**config.mk**
```make
export PLATFORM = ihp-sg13g2
export DESIGN_NAME = vga_scan_gen
export DESIGN_NICKNAME = d
export VERILOG_FILES = /design/src/rtl/vga_scan_gen.sv
export SDC_FILE = /design/constraint.sdc
export NUM_CORES = 1
export LEC_CHECK = 0
export ABC_AREA = 1
export BUFFER_PORTS_ARGS = -buffer_cell sg13g2_buf_2
export CAP_MARGIN = 20
export CORE_UTILIZATION = 52
export CTS_CLUSTER_SIZE = 5
export DETAILED_ROUTE_END_ITERATION = 7
export PLACE_DENSITY = 0.77
export SYNTH_ARGS = -nofsm -noshare
export SYNTH_HDL_FRONTEND = slang
export SYNTH_SLANG_ARGS = --single-unit
```
**constraint.sdc**
```tcl
create_clock -name CLK -period 2.15 [get_ports CLK]
set_input_delay 0.5375 -clock CLK [delete_from_list [all_inputs] [get_ports CLK]]
set_output_delay 0.5375 -clock CLK [all_outputs]
set_load 0.02 [all_outputs]
```
**src/rtl/vga_scan_gen.sv**
```systemverilog
// Raster scan generator: walks a parameterised VGA frame, presents pixel addresses to the
// tracker, and registers RGB, sync and data-enable from the tracker's 'on' response.
module vga_scan_gen #(
    parameter int          PIX_DIV  = 4,
    parameter int          H_ACTIVE = 480,
    parameter int          H_FP     = 16,
    parameter int          H_SYNC   = 48,
    parameter int          H_BP     = 56,
    parameter int          V_ACTIVE = 270,
    parameter int          V_FP     = 3,
    parameter int          V_SYNC   = 5,
    parameter int          V_BP     = 22,
    parameter logic        HS_POL   = 1'b0,
    parameter logic        VS_POL   = 1'b0,
    parameter logic [11:0] FG_COLOR = 12'hFFF,
    parameter logic [11:0] BG_COLOR = 12'h000
) (
    input  logic        CLK,
    input  logic        RESET,
    input  logic        on,
    output logic [13:0] hcnt,
    output logic [23:0] vcnt,
    output logic [3:0]  VGA_R,
    output logic [3:0]  VGA_G,
    output logic [3:0]  VGA_B,
    output logic        VGA_HS,
    output logic        VGA_VS,
    output logic        de,
    output logic        frame_start
);

    localparam int H_TOTAL = H_ACTIVE + H_FP + H_SYNC + H_BP;
    localparam int V_TOTAL = V_ACTIVE + V_FP + V_SYNC + V_BP;
    localparam int DW      = (PIX_DIV > 1) ? $clog2(PIX_DIV) : 1;

    localparam logic [DW-1:0] DIV_LAST  = DW'(PIX_DIV - 1);
    localparam logic [DW-1:0] DIV_LATCH = DW'(1);
    localparam logic [DW-1:0] DIV_ONE   = DW'(1);
    localparam logic [DW-1:0] DIV_ZERO  = DW'(0);
    localparam logic [13:0]   H_LAST    = 14'(H_TOTAL - 1);
    localparam logic [13:0]   V_LAST    = 14'(V_TOTAL - 1);
    localparam logic [13:0]   H_ACT     = 14'(H_ACTIVE);
    localparam logic [13:0]   V_ACT     = 14'(V_ACTIVE);
    localparam logic [13:0]   HS_BEG    = 14'(H_ACTIVE + H_FP);
    localparam logic [13:0]   HS_END    = 14'(H_ACTIVE + H_FP + H_SYNC);
    localparam logic [13:0]   VS_BEG    = 14'(V_ACTIVE + V_FP);
    localparam logic [13:0]   VS_END    = 14'(V_ACTIVE + V_FP + V_SYNC);
    localparam logic [23:0]   ACC_STEP  = 24'(H_ACTIVE);

    logic [DW-1:0] div_cnt_r;
    logic [13:0]   h_pos_r;
    logic [13:0]   v_line_r;
    logic [23:0]   acc_r;
    logic [13:0]   h_nxt_s;
    logic [13:0]   v_nxt_s;
    logic [23:0]   acc_nxt_s;
    logic          tick_s;
    logic          wrap_frame_s;
    logic          act_nxt_s;
    logic          act_cur_s;
    logic [11:0]   pix_s;

    function automatic logic in_active(input logic [13:0] h, input logic [13:0] v);
        return (h < H_ACT) && (v < V_ACT);
    endfunction

    function automatic logic sync_level(input logic [13:0] pos, input logic [13:0] beg,
                                        input logic [13:0] fin, input logic pol);
        return ((pos >= beg) && (pos < fin)) ? pol : ~pol;
    endfunction

    // Next raster position, line accumulator and pixel colour.
    always_comb begin
        tick_s       = (div_cnt_r == DIV_LAST);
        wrap_frame_s = 1'b0;
        h_nxt_s      = h_pos_r;
        v_nxt_s      = v_line_r;
        acc_nxt_s    = acc_r;
        if (!tick_s) begin
            h_nxt_s = h_pos_r;
        end else if (h_pos_r != H_LAST) begin
            h_nxt_s = h_pos_r + 14'd1;
        end else if (v_line_r != V_LAST) begin
            h_nxt_s = 14'd0;
            v_nxt_s = v_line_r + 14'd1;
            // Accumulate the linear line offset instead of multiplying.
            if ((v_line_r + 14'd1) < V_ACT) begin
                acc_nxt_s = acc_r + ACC_STEP;
            end else begin
                acc_nxt_s = acc_r;
            end
        end else begin
            h_nxt_s      = 14'd0;
            v_nxt_s      = 14'd0;
            acc_nxt_s    = 24'd0;
            wrap_frame_s = 1'b1;
        end
        act_nxt_s = in_active(h_nxt_s, v_nxt_s);
        act_cur_s = in_active(h_pos_r, v_line_r);
        if (!act_cur_s) begin
            pix_s = 12'h000;
        end else if (on) begin
            pix_s = FG_COLOR;
        end else begin
            pix_s = BG_COLOR;
        end
    end

    // Pixel divider, raster counters and tracker address outputs.
    always_ff @(posedge CLK) begin
        if (!RESET) begin
            div_cnt_r   <= DIV_ZERO;
            h_pos_r     <= 14'd0;
            v_line_r    <= 14'd0;
            acc_r       <= 24'd0;
            hcnt        <= 14'd0;
            vcnt        <= 24'd0;
            frame_start <= 1'b0;
        end else begin
            div_cnt_r   <= tick_s ? DIV_ZERO : (div_cnt_r + DIV_ONE);
            h_pos_r     <= h_nxt_s;
            v_line_r    <= v_nxt_s;
            acc_r       <= acc_nxt_s;
            frame_start <= wrap_frame_s;
            // Blanking addresses are forced to 0 so the tracker never indexes out of range.
            if (tick_s) begin
                hcnt <= act_nxt_s ? h_nxt_s : 14'd0;
                vcnt <= act_nxt_s ? acc_nxt_s : 24'd0;
            end else begin
                hcnt <= hcnt;
                vcnt <= vcnt;
            end
        end
    end

    // Output latch one CLK after the tracker response has settled.
    always_ff @(posedge CLK) begin
        if (!RESET) begin
            de     <= 1'b0;
            VGA_R  <= 4'h0;
            VGA_G  <= 4'h0;
            VGA_B  <= 4'h0;
            VGA_HS <= ~HS_POL;
            VGA_VS <= ~VS_POL;
        end else if (div_cnt_r == DIV_LATCH) begin
            de     <= act_cur_s;
            VGA_R  <= pix_s[11:8];
            VGA_G  <= pix_s[7:4];
            VGA_B  <= pix_s[3:0];
            VGA_HS <= sync_level(h_pos_r, HS_BEG, HS_END, HS_POL);
            VGA_VS <= sync_level(v_line_r, VS_BEG, VS_END, VS_POL);
        end else begin
            de     <= de;
            VGA_R  <= VGA_R;
            VGA_G  <= VGA_G;
            VGA_B  <= VGA_B;
            VGA_HS <= VGA_HS;
            VGA_VS <= VGA_VS;
        end
    end

endmodule
```
# --- Yosys cells after proc, flatten, opt, wreduce, memory -nomap -nowiden ---
# Index checks and enable logic that the tools add are counted.
word_totals:
  reg_bits: 108
  in_bits: 3
  out_inout_bits: 54
  wordCells: 54
classes:
  n_addsub: 4
  magnitude_cmp: 9
  n_eq_ne: 4
  muxes: 16
  n_bitwise: 2
  reduce_logical: 6
op_table:
  columns: ["operator", "count"]
  rows:
  - ["$mux 24", 5]
  - ["$lt 14x9->1 const B", 6]
  - ["$mux 14", 6]
  - ["$add 14x1->14 const B", 2]
  - ["$ge 14x9->1 const B", 2]
  - ["$add 24x9->24 const B", 1]
  - ["$mux 12", 2]
  - ["$lt 14x10->1 const B", 1]
  - ["$ne 14x10->1 const B", 1]
  - ["$ne 14x9->1 const B", 1]
  - ["$logic_and 1x1->1", 4]
  - ["$mux 1", 3]
  - ["$reduce_or 3->1", 1]
  - ["$add 2x1->2 const B", 1]
  - ["$eq 2x1->1 const B", 1]
  - ["$eq 2x2->1 const B", 1]
  - ["$not 1->1", 2]
  - ["$reduce_or 2->1", 1]

# --- Depth between registers and ports, before layout ---
# Gate-level depths: netlist (run 1).
logic_depth:
  depth_word: 7
  mapped_depth: 21
  depth_no_buf: 20

# --- Worst setup path after synthesis (run 1) ---
# Ideal clock, no wire load.
synth_timing:
  path_type: "register -> register"
  start: "register v_line_r[1]"
  end: "register vcnt[18]"
  setup_time_ps: 130
  arrival_ps: 1954
  t_required_ps: 2020
  path_slack_ps: 66
  path_stages_with_launch: 21
  synth_period_minus_slack_ps: 2084
  cell_sequence: "dfrbpq_1 buf_8 nand2_2 nor2_2 nand3_1 nor2_2 nand3_1 nand2_2 nand2_2 nor2b_2 nand2_1 nor2b_2 nand3_1 nor3_2 nand4_1 nor3_2 nand3_1 buf_4 o21ai_1 nand3_1 o21ai_1"
synth_via:
  elab_chain_cells: 7
synth_rtl:
  columns: ["item", "line_no", "source"]
  rows:
  - ["start: declaration", "52", "logic [13:0] v_line_r;"]
  - ["start signal: assignment", "122", "v_line_r <= v_nxt_s;"]
  - ["$add 14x1->14 / $ne 14x9->1 (equally long branches)", "85, 87, 83", null]
  - ["$lt 14x9->1 / $mux 14 (equally long branches)", "87, 83", null]
  - ["$mux 24 / $mux 14 (equally long branches)", "87, 81", null]
  - ["$mux 24 / $mux 14 (equally long branches)", "83, 79", null]
  - ["$mux 24 / $lt 14x9->1 (equally long branches)", "81, 64", null]
  - ["$mux 24 / $logic_and 1x1->1 (equally long branches)", "79, 64", null]
  - ["$mux 24 *", "128", "vcnt <= act_nxt_s ? acc_nxt_s : 24'd0;"]
  - ["end signal: assignment", "128", null]
  - ["end signal: assignment", "131", "vcnt <= vcnt;"]
  - ["end: declaration", "22", "output logic [23:0] vcnt,"]
# Mark *: on every way between the ends. The rest lies on a longest branch, timed or not.
# A chain may end at the register's enable or synchronous reset.

# --- Worst setup path in the final report (run 1) ---
layout_timing:
  start: "register v_line_r[0]"
  end: "register vcnt[18]"
# The elaborated chain is that of the path after synthesis.

==> results of run 1 <==
routing by layer:
| metal | vias to the layer above | track usage | share of wire |
|---|---|---|---|
| Metal3 | 177 | 0.1244 | 0.40 |
| Metal2 | 1941 | 0.2156 | 0.54 |
| Metal5 | - | 0 | 0 |
| Metal4 | 0 | 0.003102 | 0.058 |
| Metal1 | 2267 | - | - |
kinds of logic after synthesis:
| group | share of synthesized area |
|---|---|
| AND/OR/NAND/NOR | 0.2805 |
| AO/OA/AOI/OAI | 0.08163 |
| multiplexers | 0.002332 |
| flip-flops | 0.5267 |
| XOR/XNOR | 0.01866 |
| other | 0.001696 |
| buffers and inverters | 0.08842 |
area by class of cell:
type / instances / area [µm²]
inverters: 85 / 480.8
multi-input cells: 362 / 3489
tie cells: 97 / 704.0
clock buffers: 17 / 391.9
fillers: 763 / 4979
flip-flops and latches: 92 / 4514
repair buffers: 143 / 1346
clock inverters: 4 / 21.77
per-stage QoR:
step	hold slack [ns]	total power, mW	TNS, ns
after floorplan	0.2452	2.429	0
after global placement	0.2573	2.462	0
after detailed placement	0.2598	2.464	-1.101
after CTS	0.2712	3.449	0
after global routing	0.2882	3.532	-9.013
final	0.2781	3.445	-2.176
Yosys cell counts (all sizes together):
cell type and number:
dfrbpq 92, nand2 88, inv 85, nor2 62, o21ai 52, buf 35
nor3 30, nand3 29, a21oi 21, nand4 19, nor2b 15, and2 10
nor4 7, xnor2 7, nand2b 6, nand3b 4, xor2 4, and3 3
a21o 2, a22oi 1, mux2 1, or2 1, tiehi 1, tielo 1
worst max-delay path by stage:
stage	slack, ns	endpoint	cells after the start
2_1_floorplan	0.07	vcnt[18]	20
3_3_place_gp	0.03	vcnt[17]	19
3_5_place_dp	-0.11	vcnt[18]	21
4_1_cts	0.03	hcnt[8]	17
5_1_grt	-0.38	vcnt[23]	16
6_report	-0.17	vcnt[18]	18
repair_timing:
item / 4_1_cts / 5_1_grt
gates cloned: 0 / 0
pin swaps: 3 / 40
setup endpoints to repair: 33 / 47
setup buffers: 7 / 30
gates resized for setup: 4 / 70
registers in the layout, indices dropped and copies added, names as in the netlist:
name / cells
div_cnt_r: 2
frame_start: 1
acc_r: 24
h_pos_r: 14
de: 1
v_line_r: 14
vcnt: 24
VGA_R: 1
VGA_VS: 1
VGA_HS: 1
hcnt: 9
power by group:
part           internal [mW]  switching (mW)
clock network          0.566           0.425
logic                 0.0349          0.0883
registers               2.32         0.00527
worst max-delay path: cells and delay by family, from the launching register on:
| kind | cells | cell delay (ns) |
|---|---|---|
| AO/OA/AOI/OAI | 2 | 0.18 |
| buffers and inverters | 3 | 0.28 |
| flip-flops | 1 | 0.19 |
| AND/OR/NAND/NOR | 13 | 1.54 |
cell usage in the layout (no fill, tap or decap), types with 16 or more instances in the layout:
cell,instances
nand3_1,29
dfrbpq_1,88
buf_2,62
nand2_1,62
buf_1,70
nor2_1,50
nor3_1,16
buf_8,22
nand4_1,19
o21ai_1,52
inv_1,85
nand2_2,26
tiehi,92
==> results.md, run 1 <==
- The I/O pin total is 57.
- The floorplan step defined a core boundary enclosing 15930 µm².
- After technology mapping, the gate count stands at 576.
- In this run the critical register-to-register path is captured at vcnt[18].
- The final reports fail on fanout limit, setup timing.
- The worst setup path startpoint is v_line_r[0].
- Summed over all layers, the global routing overflow is 0.
- The critical path is of the reg -> reg type.
- Static timing analysis puts the maximum clock frequency at 430.6 MHz.
- In this run the horizontal extent of the chip is 163.3 µm.
- CTS saw 92 sinks.
- The number of antenna violations at the first check in global routing is 0.
- Measured against its own limit, the worst slew margin works out to 0.8334.
- The total of hold buffers inserted after clock tree synthesis is 0.
- STA classifies the critical path endpoint as a flop.
- The longest clock path from root to sink contains 2 buffers.
- The worst hold path endpoint is acc_r[0].
- The run finished, with violations left.
- In the final layout, the share of cells above drive strength 1 is 0.2075.
- The routed wirelength normalized by instance count is 20.79 µm.
- For the worst setup path, the data required time is ~2.4 ns.
- The clock tree skew after final layout is 0.004714 ns.
- Of all nets on the critical path, the largest fanout is 8.
- The worst-case IR drop observed on VDD is about 9.5 mV.
- The routed design could run at a clock period as short as 2.322 ns.
- The cell occurring most often along the worst timing path is nand3_1.
- The total count of max-transition violations in the final report came to 0.
- The number of different library cells in the post-synthesis netlist is 33.
- For the worst flop-to-flop path, the logic depth is 18.
- The ratio of total power to cell area is 314.6 nW/µm².
- The routability congestion estimate from global placement is 0.4697.
- The height of the chip is 163.3 µm.
- The number of synthesized register bits is 92.
- Along the worst hold path, the cell count comes to 1.
- The smallest setup slack after layout is -0.1722 ns.
- The final routed wirelength across all metal layers is 16640 µm.
- Once layout is complete, the utilization of the core stands at 0.6874.
- The setup slack of the most critical reg-to-reg path is -0.17 ns.
- The number of global-route vias before repair was between 4000 and 5000.
- STA classifies the critical path startpoint as a flop.
- At the later pin of the worst-skew pair, clock insertion delay measures about 0.33 ns.
- In this run the remaining antenna-violating nets after routing total 0.
- The H-tree depth is 4.
- The sum of net half-perimeters after detailed placement is around 12000 µm.
- The placement row count is 33.
- The area of the mapped netlist is 8557 µm².
- For this block, the initial DRC count from the detailed router was 248.
- Port buffering added 51 buffers.
- TritonCTS built the clock tree.
- The max-capacitance violation count is 0.
- The sequential cell area fraction in the yosys report is 0.5267.
- The starting density of the core is 0.5373.
- On the worst path, the slowest cell contributes a delay of 0.19 ns.
- The DRC violations left is 0.
- The hold violation total from the final report came to 0.
- Setup violations remaining at the end of the flow were counted as 19.
- The placed instances occupy a cell area of 9901 µm².
- The total number of nets in the final design is 801.
- The count of placed standard cells in the final layout, fillers left out is 800.
- The number of buffers created by CTS is 17.
- The number of synthesis warnings is 1.
- The first global-routing pass estimated 25350 µm of wire.
- For this design, the slowest cell found on the critical path is dfrbpq_2.
- In the detailed route, the total length drawn on Metal3 is 6651 µm.
- Yosys attributes the largest share of cell area to dfrbpq_1, nand2_1, o21ai_1.
- The leakage power figure is roughly 370 nW.
- The largest net degree at the start of global routing is 17.
- Timing analysis after detailed placement gives a worst setup slack of -0.1144 ns.
- The post-CTS clock slew at the launch and capture registers of the worst setup and hold paths is 0.04 ns.
- The floorplan step defined a die boundary enclosing 26660 µm².
- The signal on the critical path passes through nand2_2, nor2_2, nand4_1, nor3_2, nand3_1, nand2_1, nand2_2, inv_1, nand3_1, nor3_2, nand4_1, buf_2, nor3_2, nand3_1, buf_4, o21ai_1, nand3_1, o21ai_1.
- Across all layers, the routed design uses 4385 vias.
- In this run the critical register-to-register path is launched from v_line_r[0].
- The area of all placed cells without fillers is roughly 11000 µm².
- The path class of the tightest hold or removal check is reg -> reg.
- The flow inserted 0 tap cells.
- Compared with the post-synthesis result, the final layout area differs by 27.95%.
- The root buffer cell chosen for the clock tree is buf_4.
- The max-fanout violation count is 1.
- For this block, wires on Metal2 add up to 9026 µm.
- In this run the most critical hold path is launched from acc_r[0].
- The via density per instance is approximately 5.5.
- Setup repair after global routing could not meet its margin everywhere.
- The antenna cell count is 0.
- dfrbpq_1 takes more of the synthesized area than any other cell.
- The first-pass iteration count of the detailed router is 5.
- The per-instance average area after synthesis is between 10 and 15 µm².
- After detailed routing, the Metal4 layer carries around 960 µm of wire.
- In the global route stage, overall resource usage came out at 0.08315.
- The number of placed cells counting well taps is ~740.
- The worst-margin pin slew is 0.4177 ns.
- Of the post-synthesis cell area, the dominant cell type holds 0.5267.
- Data arrives at the worst endpoint at between 2 and 3 ns.
- In the finished design, the share of the clock period the worst path needs comes to 1.080.
Note: power is estimated with default switching activity, not from simulation.
==> run 2, diff against run 1 <==
Settings changed: PLACE_DENSITY 0.77 to 0.75.
==> run 2 against run 1 <==
Net effect: the flow still finishes with violations (fanout limit, setup timing); clock power about the same; first-iteration DRC count increased by 4.0%; die area unchanged; sequential share of layout area grew 0.43 points; utilization decreased by 0.76 points; largest cell class unchanged; hold slack barely moved; register-to-register slack gained 0.06 ns.
==> results.md, run 2 (same netlist as run 1, synthesis figures left out) <==
- The flow ran to the end, but the final reports show violations.
- The final reports fail on fanout limit, setup timing.
- The hold violation total from the final report is 0.
- The smallest setup slack after layout is -0.1129 ns.
- For this run, the total global-route usage over all layers was measured as 0.08085.
- The max-capacitance violation count is 0.
- The die covers 26660 µm².
- The clock period minus worst slack is 2.263 ns.
- In the final layout, the registers with the most flip-flops are acc_r: 24 flops, vcnt: 24 flops.
- The area growth from synthesis to layout is 26.53%.
- The critical path is of the reg -> reg type.
- Along the worst path, the maximum fanout reaches 4.
- The cell chosen for the clock root is buf_4.
- Counting the fill cells in the layout gives approximately 800.
- Entering global routing, the biggest net connects 17 pins.
- The number of antenna violations at the first check in global routing is 0.
- The total count of max-transition violations in the final report is 0.
- The count of nets left with antenna violations once routing finished came out at 0.
- The kind of capture point of the worst setup path is a flop.
- The placement row count is 33.
- The clock drives 92 sinks.
- The headroom to the max-slew limit is 0.8144.
- The die is 163.3 µm wide.
- The final routed wirelength across all metal layers is 15980 µm.
- The layer flagged by global routing as most heavily used is Metal2.
- The starting density of the core is 0.5373.
- The count of inserted tapcells is 0.
- The final critical-path share of the clock period is 1.053.
- Of the cells placed in the final design, the portion with a size suffix greater than 1 is 0.1902.
- The clock tree skew after final layout is 0.005092 ns.
- The highest cell delay on the worst timing path is 0.20 ns.
- The core region is 15930 µm².
- The number of global-route vias before repair came to 4215.
- For this design, the CTS-stage hold fixing added 0 buffers.
- The worst-margin pin slew is 0.4653 ns.
- For this run, global-route usage on Metal4 was measured as 0.002585.
- Summed over all layers, the global routing overflow is 0.
- The Metal3 demand-to-capacity share in global routing is 0.1250.
- For this design the static power due to leakage is ~370 nW.
- Leaving out fill and tap cells, the most frequent cell in the layout is tiehi.
- The Metal2 usage is 0.2049.
- STA puts the critical path data arrival time at 2.48 ns.
- Wire segments on Metal4 add up to 847 µm in the final route.
- The maximum vdd ir drop is 4.458 mV.
- The first routing iteration left 258 violations.
- The critical path startpoint category is a flop.
- Dividing total power by cell area gives a power density of 318.1 nW/µm².
- Setup violations remaining at the end of the flow were counted as 11.
- The floorplan step set the die height to 163.3 µm.
- The routability congestion estimate from global placement is 0.4761.
- The wire length of the first global-routing pass is around 25000 µm.
- The library cells used most frequently in the layout, excluding fill and tap cells, are tiehi, dfrbpq_1, inv_1, buf_1, nand2_1.
- The I/O pin total is 57.
- The number of buffers on the longest clock path is 2.
- Setup repair after global routing could not meet its margin everywhere.
- By instance count, the cell type seen most on the critical path is nor3_2.
- After legalization and detailed placement, the total HPWL measured 11820 µm.
- The path type of the worst min-delay path is reg -> reg.
- The number of I/O port buffers is roughly 50.
- The number of clock buffers added by TritonCTS is 17.
- Clock-pin slew was measured on the worst setup and hold paths at 0.04 ns.
- For this block, wires on Metal2 add up to between 8000 and 9000 µm.
- After detailed routing, the Metal3 layer carries 6654 µm of wire.
- The clock network latency to the later pin of the worst-skew pair is 0.34 ns.
- The cell with the largest stage delay on the worst path is nand4_1.
- In the routed design, unresolved DRC markers number 0.
- The repair_antennas step left the layout with diodes totalling 0.
- For the worst setup path, the data required time is 2.37 ns.
- The maximum clock rate is between 400 and 500 MHz.
- The power consumption is 3.444 mW.
- Dividing the detail-routed wire length by the instance count gives 20.00 µm.
- TritonCTS built the clock tree.
- The H-tree depth is 4.
- The max-fanout violation count came to 1.
- Before antenna repair, the detailed router went through 4 iterations.
- Prior to clock tree synthesis, the placed netlist has a worst setup slack of -0.1193 ns.
- The via density per instance is 5.362.
- In the final design database the tool counted 800 nets.
- Walking the worst path, the cells encountered are nand2_2, nor2_2, nand4_1, nor3_2, nand3_1, nand2_1, nand2_2, nor3_2, nand3_1, nor3_2, nand4_1, nor3_2, nand4_1, nand2_1, nand3_1, nand2_1.
- The number of vias after detailed routing is 4284.
==> run 2: cell count changes in the layout (fill, tap and decap cells not counted), moves of 3 or more <==
cell,change
a21oi_2,-3
a21oi_1,+3
nor2_1,+5
buf_1,+7
nor2_2,-5
buf_2,-3
==> run 2: path summary, 6_finish.rpt <==
check,to,startpoint,cells past startpoint,slack (ns)
worst max-delay path,vcnt[23],v_line_r[2],16,-0.11
worst min register to register,acc_r[0],acc_r[0],1,0.28
worst max register to register,vcnt[23],v_line_r[2],16,-0.11
worst min-delay path,acc_r[0],acc_r[0],1,0.28
==> run 2: final cells by class <==
class / instances / area (µm²) / area share
Clock buffer: 17 / 391.9 / 0.03620
Clock inverter: 4 / 21.77 / 0.002011
Inverter: 85 / 484.4 / 0.04475
Multi-Input combinational cell: 362 / 3466 / 0.3201
Sequential cell: 92 / 4511 / 0.4166
Tie cell: 97 / 704.0 / 0.06502
Timing Repair Buffer: 142 / 1248 / 0.1153
==> run 2: layer usage <==
layer | vias to the layer above | part of all wire
Metal4 | 5 | 0.053
Metal3 | 143 | 0.42
Metal2 | 1878 | 0.53
Metal1 | 2258 | -
Metal5 | - | 0.0023
==> run 2: stage by stage <==
| step | instance area [µm²] | util | instances | TNS [ns] | hold slack [ns] |
|---|---|---|---|---|---|
| after floorplan | 9246 | - | 671 | 0 | 0.2452 |
| after global placement | 9896 | 0.6213 | 745 | -0.5949 | 0.2565 |
| after detailed placement | 9896 | 0.6213 | 745 | -1.906 | 0.2591 |
| after CTS | 10450 | 0.6564 | 780 | 0 | 0.2790 |
| after global routing | 10830 | 0.6798 | 799 | -5.428 | 0.2888 |
| final | 10830 | 0.6798 | 799 | -0.4504 | 0.2783 |
==> run 2: worst max-delay path: cells and delay by family, from the launching register on <==
family / cells / cell delay [ns]
DFF: 1 / 0.19
and+or+nand+nor: 16 / 1.94
==> run 2: timing repair <==
| item | CTS | global route |
|---|---|---|
| gates resized for setup | 8 | 50 |
| setup endpoints to repair | 35 | 48 |
| endpoints found under the hold margin | 0 | 0 |
| setup buffers | 14 | 25 |
| pin swaps | 8 | 27 |
| gates cloned | 0 | 0 |
==> run 2: where the power goes <==
group	total [mW]	internal, mW	switching [mW]
Clock	0.993	0.567	0.426
Sequential	2.33	2.32	0.00518
Combinational	0.122	0.0346	0.0870
Total	3.44	2.93	0.518
==> run 3, diff against run 2 <==
--- a/config.mk
+++ b/config.mk
@@ -6,11 +6,10 @@
 export NUM_CORES = 1
 export LEC_CHECK = 0
-export ABC_AREA = 1
 export BUFFER_PORTS_ARGS = -buffer_cell sg13g2_buf_2
 export CAP_MARGIN = 20
-export CORE_UTILIZATION = 52
+export CORE_UTILIZATION = 53
 export CTS_CLUSTER_SIZE = 5
 export DETAILED_ROUTE_END_ITERATION = 7
-export PLACE_DENSITY = 0.75
+export PLACE_DENSITY = 0.76
 export SYNTH_ARGS = -nofsm -noshare
 export SYNTH_HDL_FRONTEND = slang
==> constraint.sdc (replaced) <==
create_clock -name CLK -period 2.15 [get_ports CLK]
set_input_delay 0.215 -clock CLK [delete_from_list [all_inputs] [get_ports CLK]]
set_output_delay 0.215 -clock CLK [all_outputs]
set_load 0.02 [all_outputs]
==> run 3 against run 2 <==
Net effect: the run ends with fanout limit unresolved; hold slack lost 0.22 ns; area after synthesis grew 5.2%; register-to-register slack better by 0.34 ns; via count shrank 11%; cell count is 14% lower; cell area down 6.5%; clock skew is 0.00092 ns lower; global-route usage is 0.33 points lower; count of clock-buffer cells in the layout stayed put; sequential power is essentially flat; utilization shrank 7.2 points; critical endpoint is now vcnt[17]; largest cell class unchanged.
==> results.md, run 3 <==
- The data required time of the critical path is 2.35 ns.
- The iteration-0 DRC count of the detailed router is 165.
- In this design, the stage delay of the slowest critical-path cell is 0.33 ns.
- The clock tree skew after final layout is ~0.0042 ns.
- After synthesis, the most frequently instantiated cells are dfrbpq_1, nand2_1, o21ai_1.
- Buffers placed on the I/O ports in this run total 51.
- The placement row count is 34.
- For this run, the number of Yosys warnings is 1.
- The startpoint of the lowest-slack register-to-register path is v_line_r[3].
- 57 I/O pins were placed.
- The via density per instance is 5.525.
- The ratio of total power to cell area is 336.3 nW/µm².
- The kind of capture point of the worst setup path is a flop.
- The total count of max-transition violations in the final report is 0.
- Summed over all instances, the cell type with the most area after synthesis is dfrbpq_1.
- Adding up every negative setup slack in the final design gives 0 ns.
- The H-tree was split into 4 levels.
- The per-instance average area after synthesis is 16.45 µm².
- After global routing the overflow that remains totals 0.
- The largest registers in the layout are acc_r: 24 flops, vcnt: 24 flops.
- The endpoint arrival time on the critical path is 2.12 ns.
- The flow inserted 0 tap cells.
- The final routed wirelength across all metal layers is 14890 µm.
- The routability congestion estimate from global placement is 0.4861.
- At the pin with the least slew margin, the transition time is 0.3556 ns.
- The worst hold path belongs to the class in -> reg.
- For the worst-skew pair, the clock arrives at the later sink with an insertion delay of 0.34 ns.
- The clock period could shrink to 1.918 ns.
- For this run, the detailed router's first-pass iteration total came to 4.
- The number of gates resized after CTS was 0.
- The cell sitting at the root of the clock tree is a buf_4.
- The number of vias after detailed routing is 3818.
- The setup slack of the most critical reg-to-reg path is 0.23 ns.
- For this configuration, the core starts out at a cell density of 0.5402.
- After floorplanning, the core was sized to cover around 17000 µm².
- The max-fanout violation count is 1.
- Counting flops and latches in the post-synthesis netlist gives between 90 and 100.
- Once the clock tree was built, the setup fixing pass inserted 0 buffers.
- After layout, the design draws a total of 3.403 mW.
- The wire length of the first global-routing pass is about 24000 µm.
- After detailed routing, the average wire length per cell comes to 21.55 µm.
- The maximum vdd ir drop is 4.709 mV.
- The die covers 27320 µm².
- The critical path in this run is classified as reg -> reg.
- The number of buffers created by CTS is 17.
- The post-CTS clock slew at the launch and capture registers of the worst setup and hold paths is 0.03 ns.
- The CTS tree is built.
- For this run, the register share of the synthesized area comes to 0.5009.
- The flow ran to the end, but the final reports show violations.
- The signal on the critical path passes through and4_1, nand3_1, or3_1, a21oi_1, and3_1, mux2_1, o21ai_1.
- The worst hold path endpoint is VGA_R[2].
- The antenna cell count is 0.
- The share of the synthesized area in the top cell type is 0.5009.
- The total number of nets in the final design is between 600 and 700.
- Clock tree synthesis found a total of around 90 sinks.
- The endpoint of the worst register-to-register path is vcnt[17].
- STA classifies the critical path startpoint as a flop.
- The number of buffers on the longest clock path is 2.
- Once detailed placement completed, the half-perimeter wirelength came to around 12000 µm.
- The share of post-route cells with drive strength above 1 is 0.1158.
- In this run, distinct cell masters in the synthesized netlist total 40.
- The leakage power figure is 449.9 nW.
- The smallest setup slack after layout is 0.2318 ns.
- Measured against its own limit, the worst slew margin works out to 0.8582.
- Along the worst hold path, the cell count comes to 3.
- The cell area that synthesis handed to floorplanning was 8998 µm².
- The die is 165.3 µm wide.
- The DRC violations left is 0.
- For this design, the slowest cell found on the critical path is a21oi_1.
- The worst setup path startpoint is v_line_r[3].
- In the finished design, the share of the clock period the worst path needs comes to 0.8922.
- Setup violations remaining at the end of the flow were counted as 0.
- The main flop type after synthesis is dfrbpq_1.
- Setup repair after global routing left no endpoint under its margin.
- The count of placed standard cells in the final layout, fillers left out is 691.
- Measured along the y axis, the die boundary spans between 150 and 200 µm.
- Once detail routing completed, the nets flagged for antenna violations numbered 0.
- The worst slack at placement is 0.2564 ns.
- The largest fanout on the critical path is 8.
- In the layout the commonest cells are dfrbpq_1, tiehi, nand2_1, buf_2, o21ai_1.
- Counting every instance in the synthesized netlist gives 547.
- The checks that failed: fanout limit.
- The critical hold path startpoint is on.
- For the worst flop-to-flop path, the logic depth is 7.
- For this design, the CTS-stage hold fixing added 0 buffers.
- dfrbpq_1 is the most common cell in the netlist.
- Yosys attributes the largest share of cell area to dfrbpq_1, nand2_1, o21ai_1.
- The maximum clock rate is 521.3 MHz.
- Entering global routing, the biggest net connects 17 pins.
- The total global routing track utilization is 0.07752.
- The synthesis-to-layout area growth is 12.46%.
- The hold violation total from the final report is 0.
- The number of antenna violations at the first check in global routing was 0.
- The max-capacitance violation count is 0.
- The number of global-route vias before repair is ~4000.
- Including well taps, the total number of placed cells is 670.
[run 3: worst max path at each step]
| stage | end | slack, ns |
|---|---|---|
| floorplan | vcnt[5] | 0.38 |
| global placement | vcnt[8] | 0.31 |
| detailed placement | vcnt[17] | 0.26 |
| CTS | vcnt[17] | 0.24 |
| global route | hcnt[5] | 0.04 |
| finish | vcnt[17] | 0.23 |
[run 3: worst max-delay path: cells and delay by family, from the launching register on]
kind            cells  cell delay (ns)
compound gates      2             0.43
flops               1             0.26
mux                 1             0.17
simple gates        4             0.91
[run 3: per-layer routing]
metal   vias up  global-route usage  routed length [µm]
Metal5        -                   0                   0
Metal4        0            0.001180                 398
Metal3       75              0.1215                6414
Metal2     1693              0.1954                8076
Metal1     2050                   -                   -
[run 3: logic make-up after synthesis]
kind of cell,count (synthesis),synth area share
muxes,7,0.01412
buffers and inverters,90,0.09599
other,2,0.001613
xor gates and xnor gates,33,0.05324
AOI/OAI and AO/OA,73,0.07621
DFF,92,0.5009
and+or+nand+nor,250,0.2579
[run 3: layout make-up]
class,count,area (µm²)
clock inverters,4,21.77
tie cells,97,704.0
fillers,897,6537
inverters,37,201.4
flip-flops and latches,92,4507
repair buffers,81,680.4
multi-input cells,363,3612
clock buffers,17,391.9
[run 3: per-stage QoR]
stage               hold WS (ns)  utilization  instance area (µm²)
global placement          0.2654       0.5827                 9705
floorplan                 0.2559            -                 9687
finish                   0.05857       0.6075                10120
CTS                      0.04593       0.6075                10120
detailed placement        0.2705       0.5827                 9705
global route             0.03925       0.6075                10120
[run 3: where the power goes]
part	internal, mW	total [mW]	switching [mW]
clock network	0.567	0.990	0.422
logic	0.0218	0.0932	0.0713
registers	2.32	2.32	0.00484
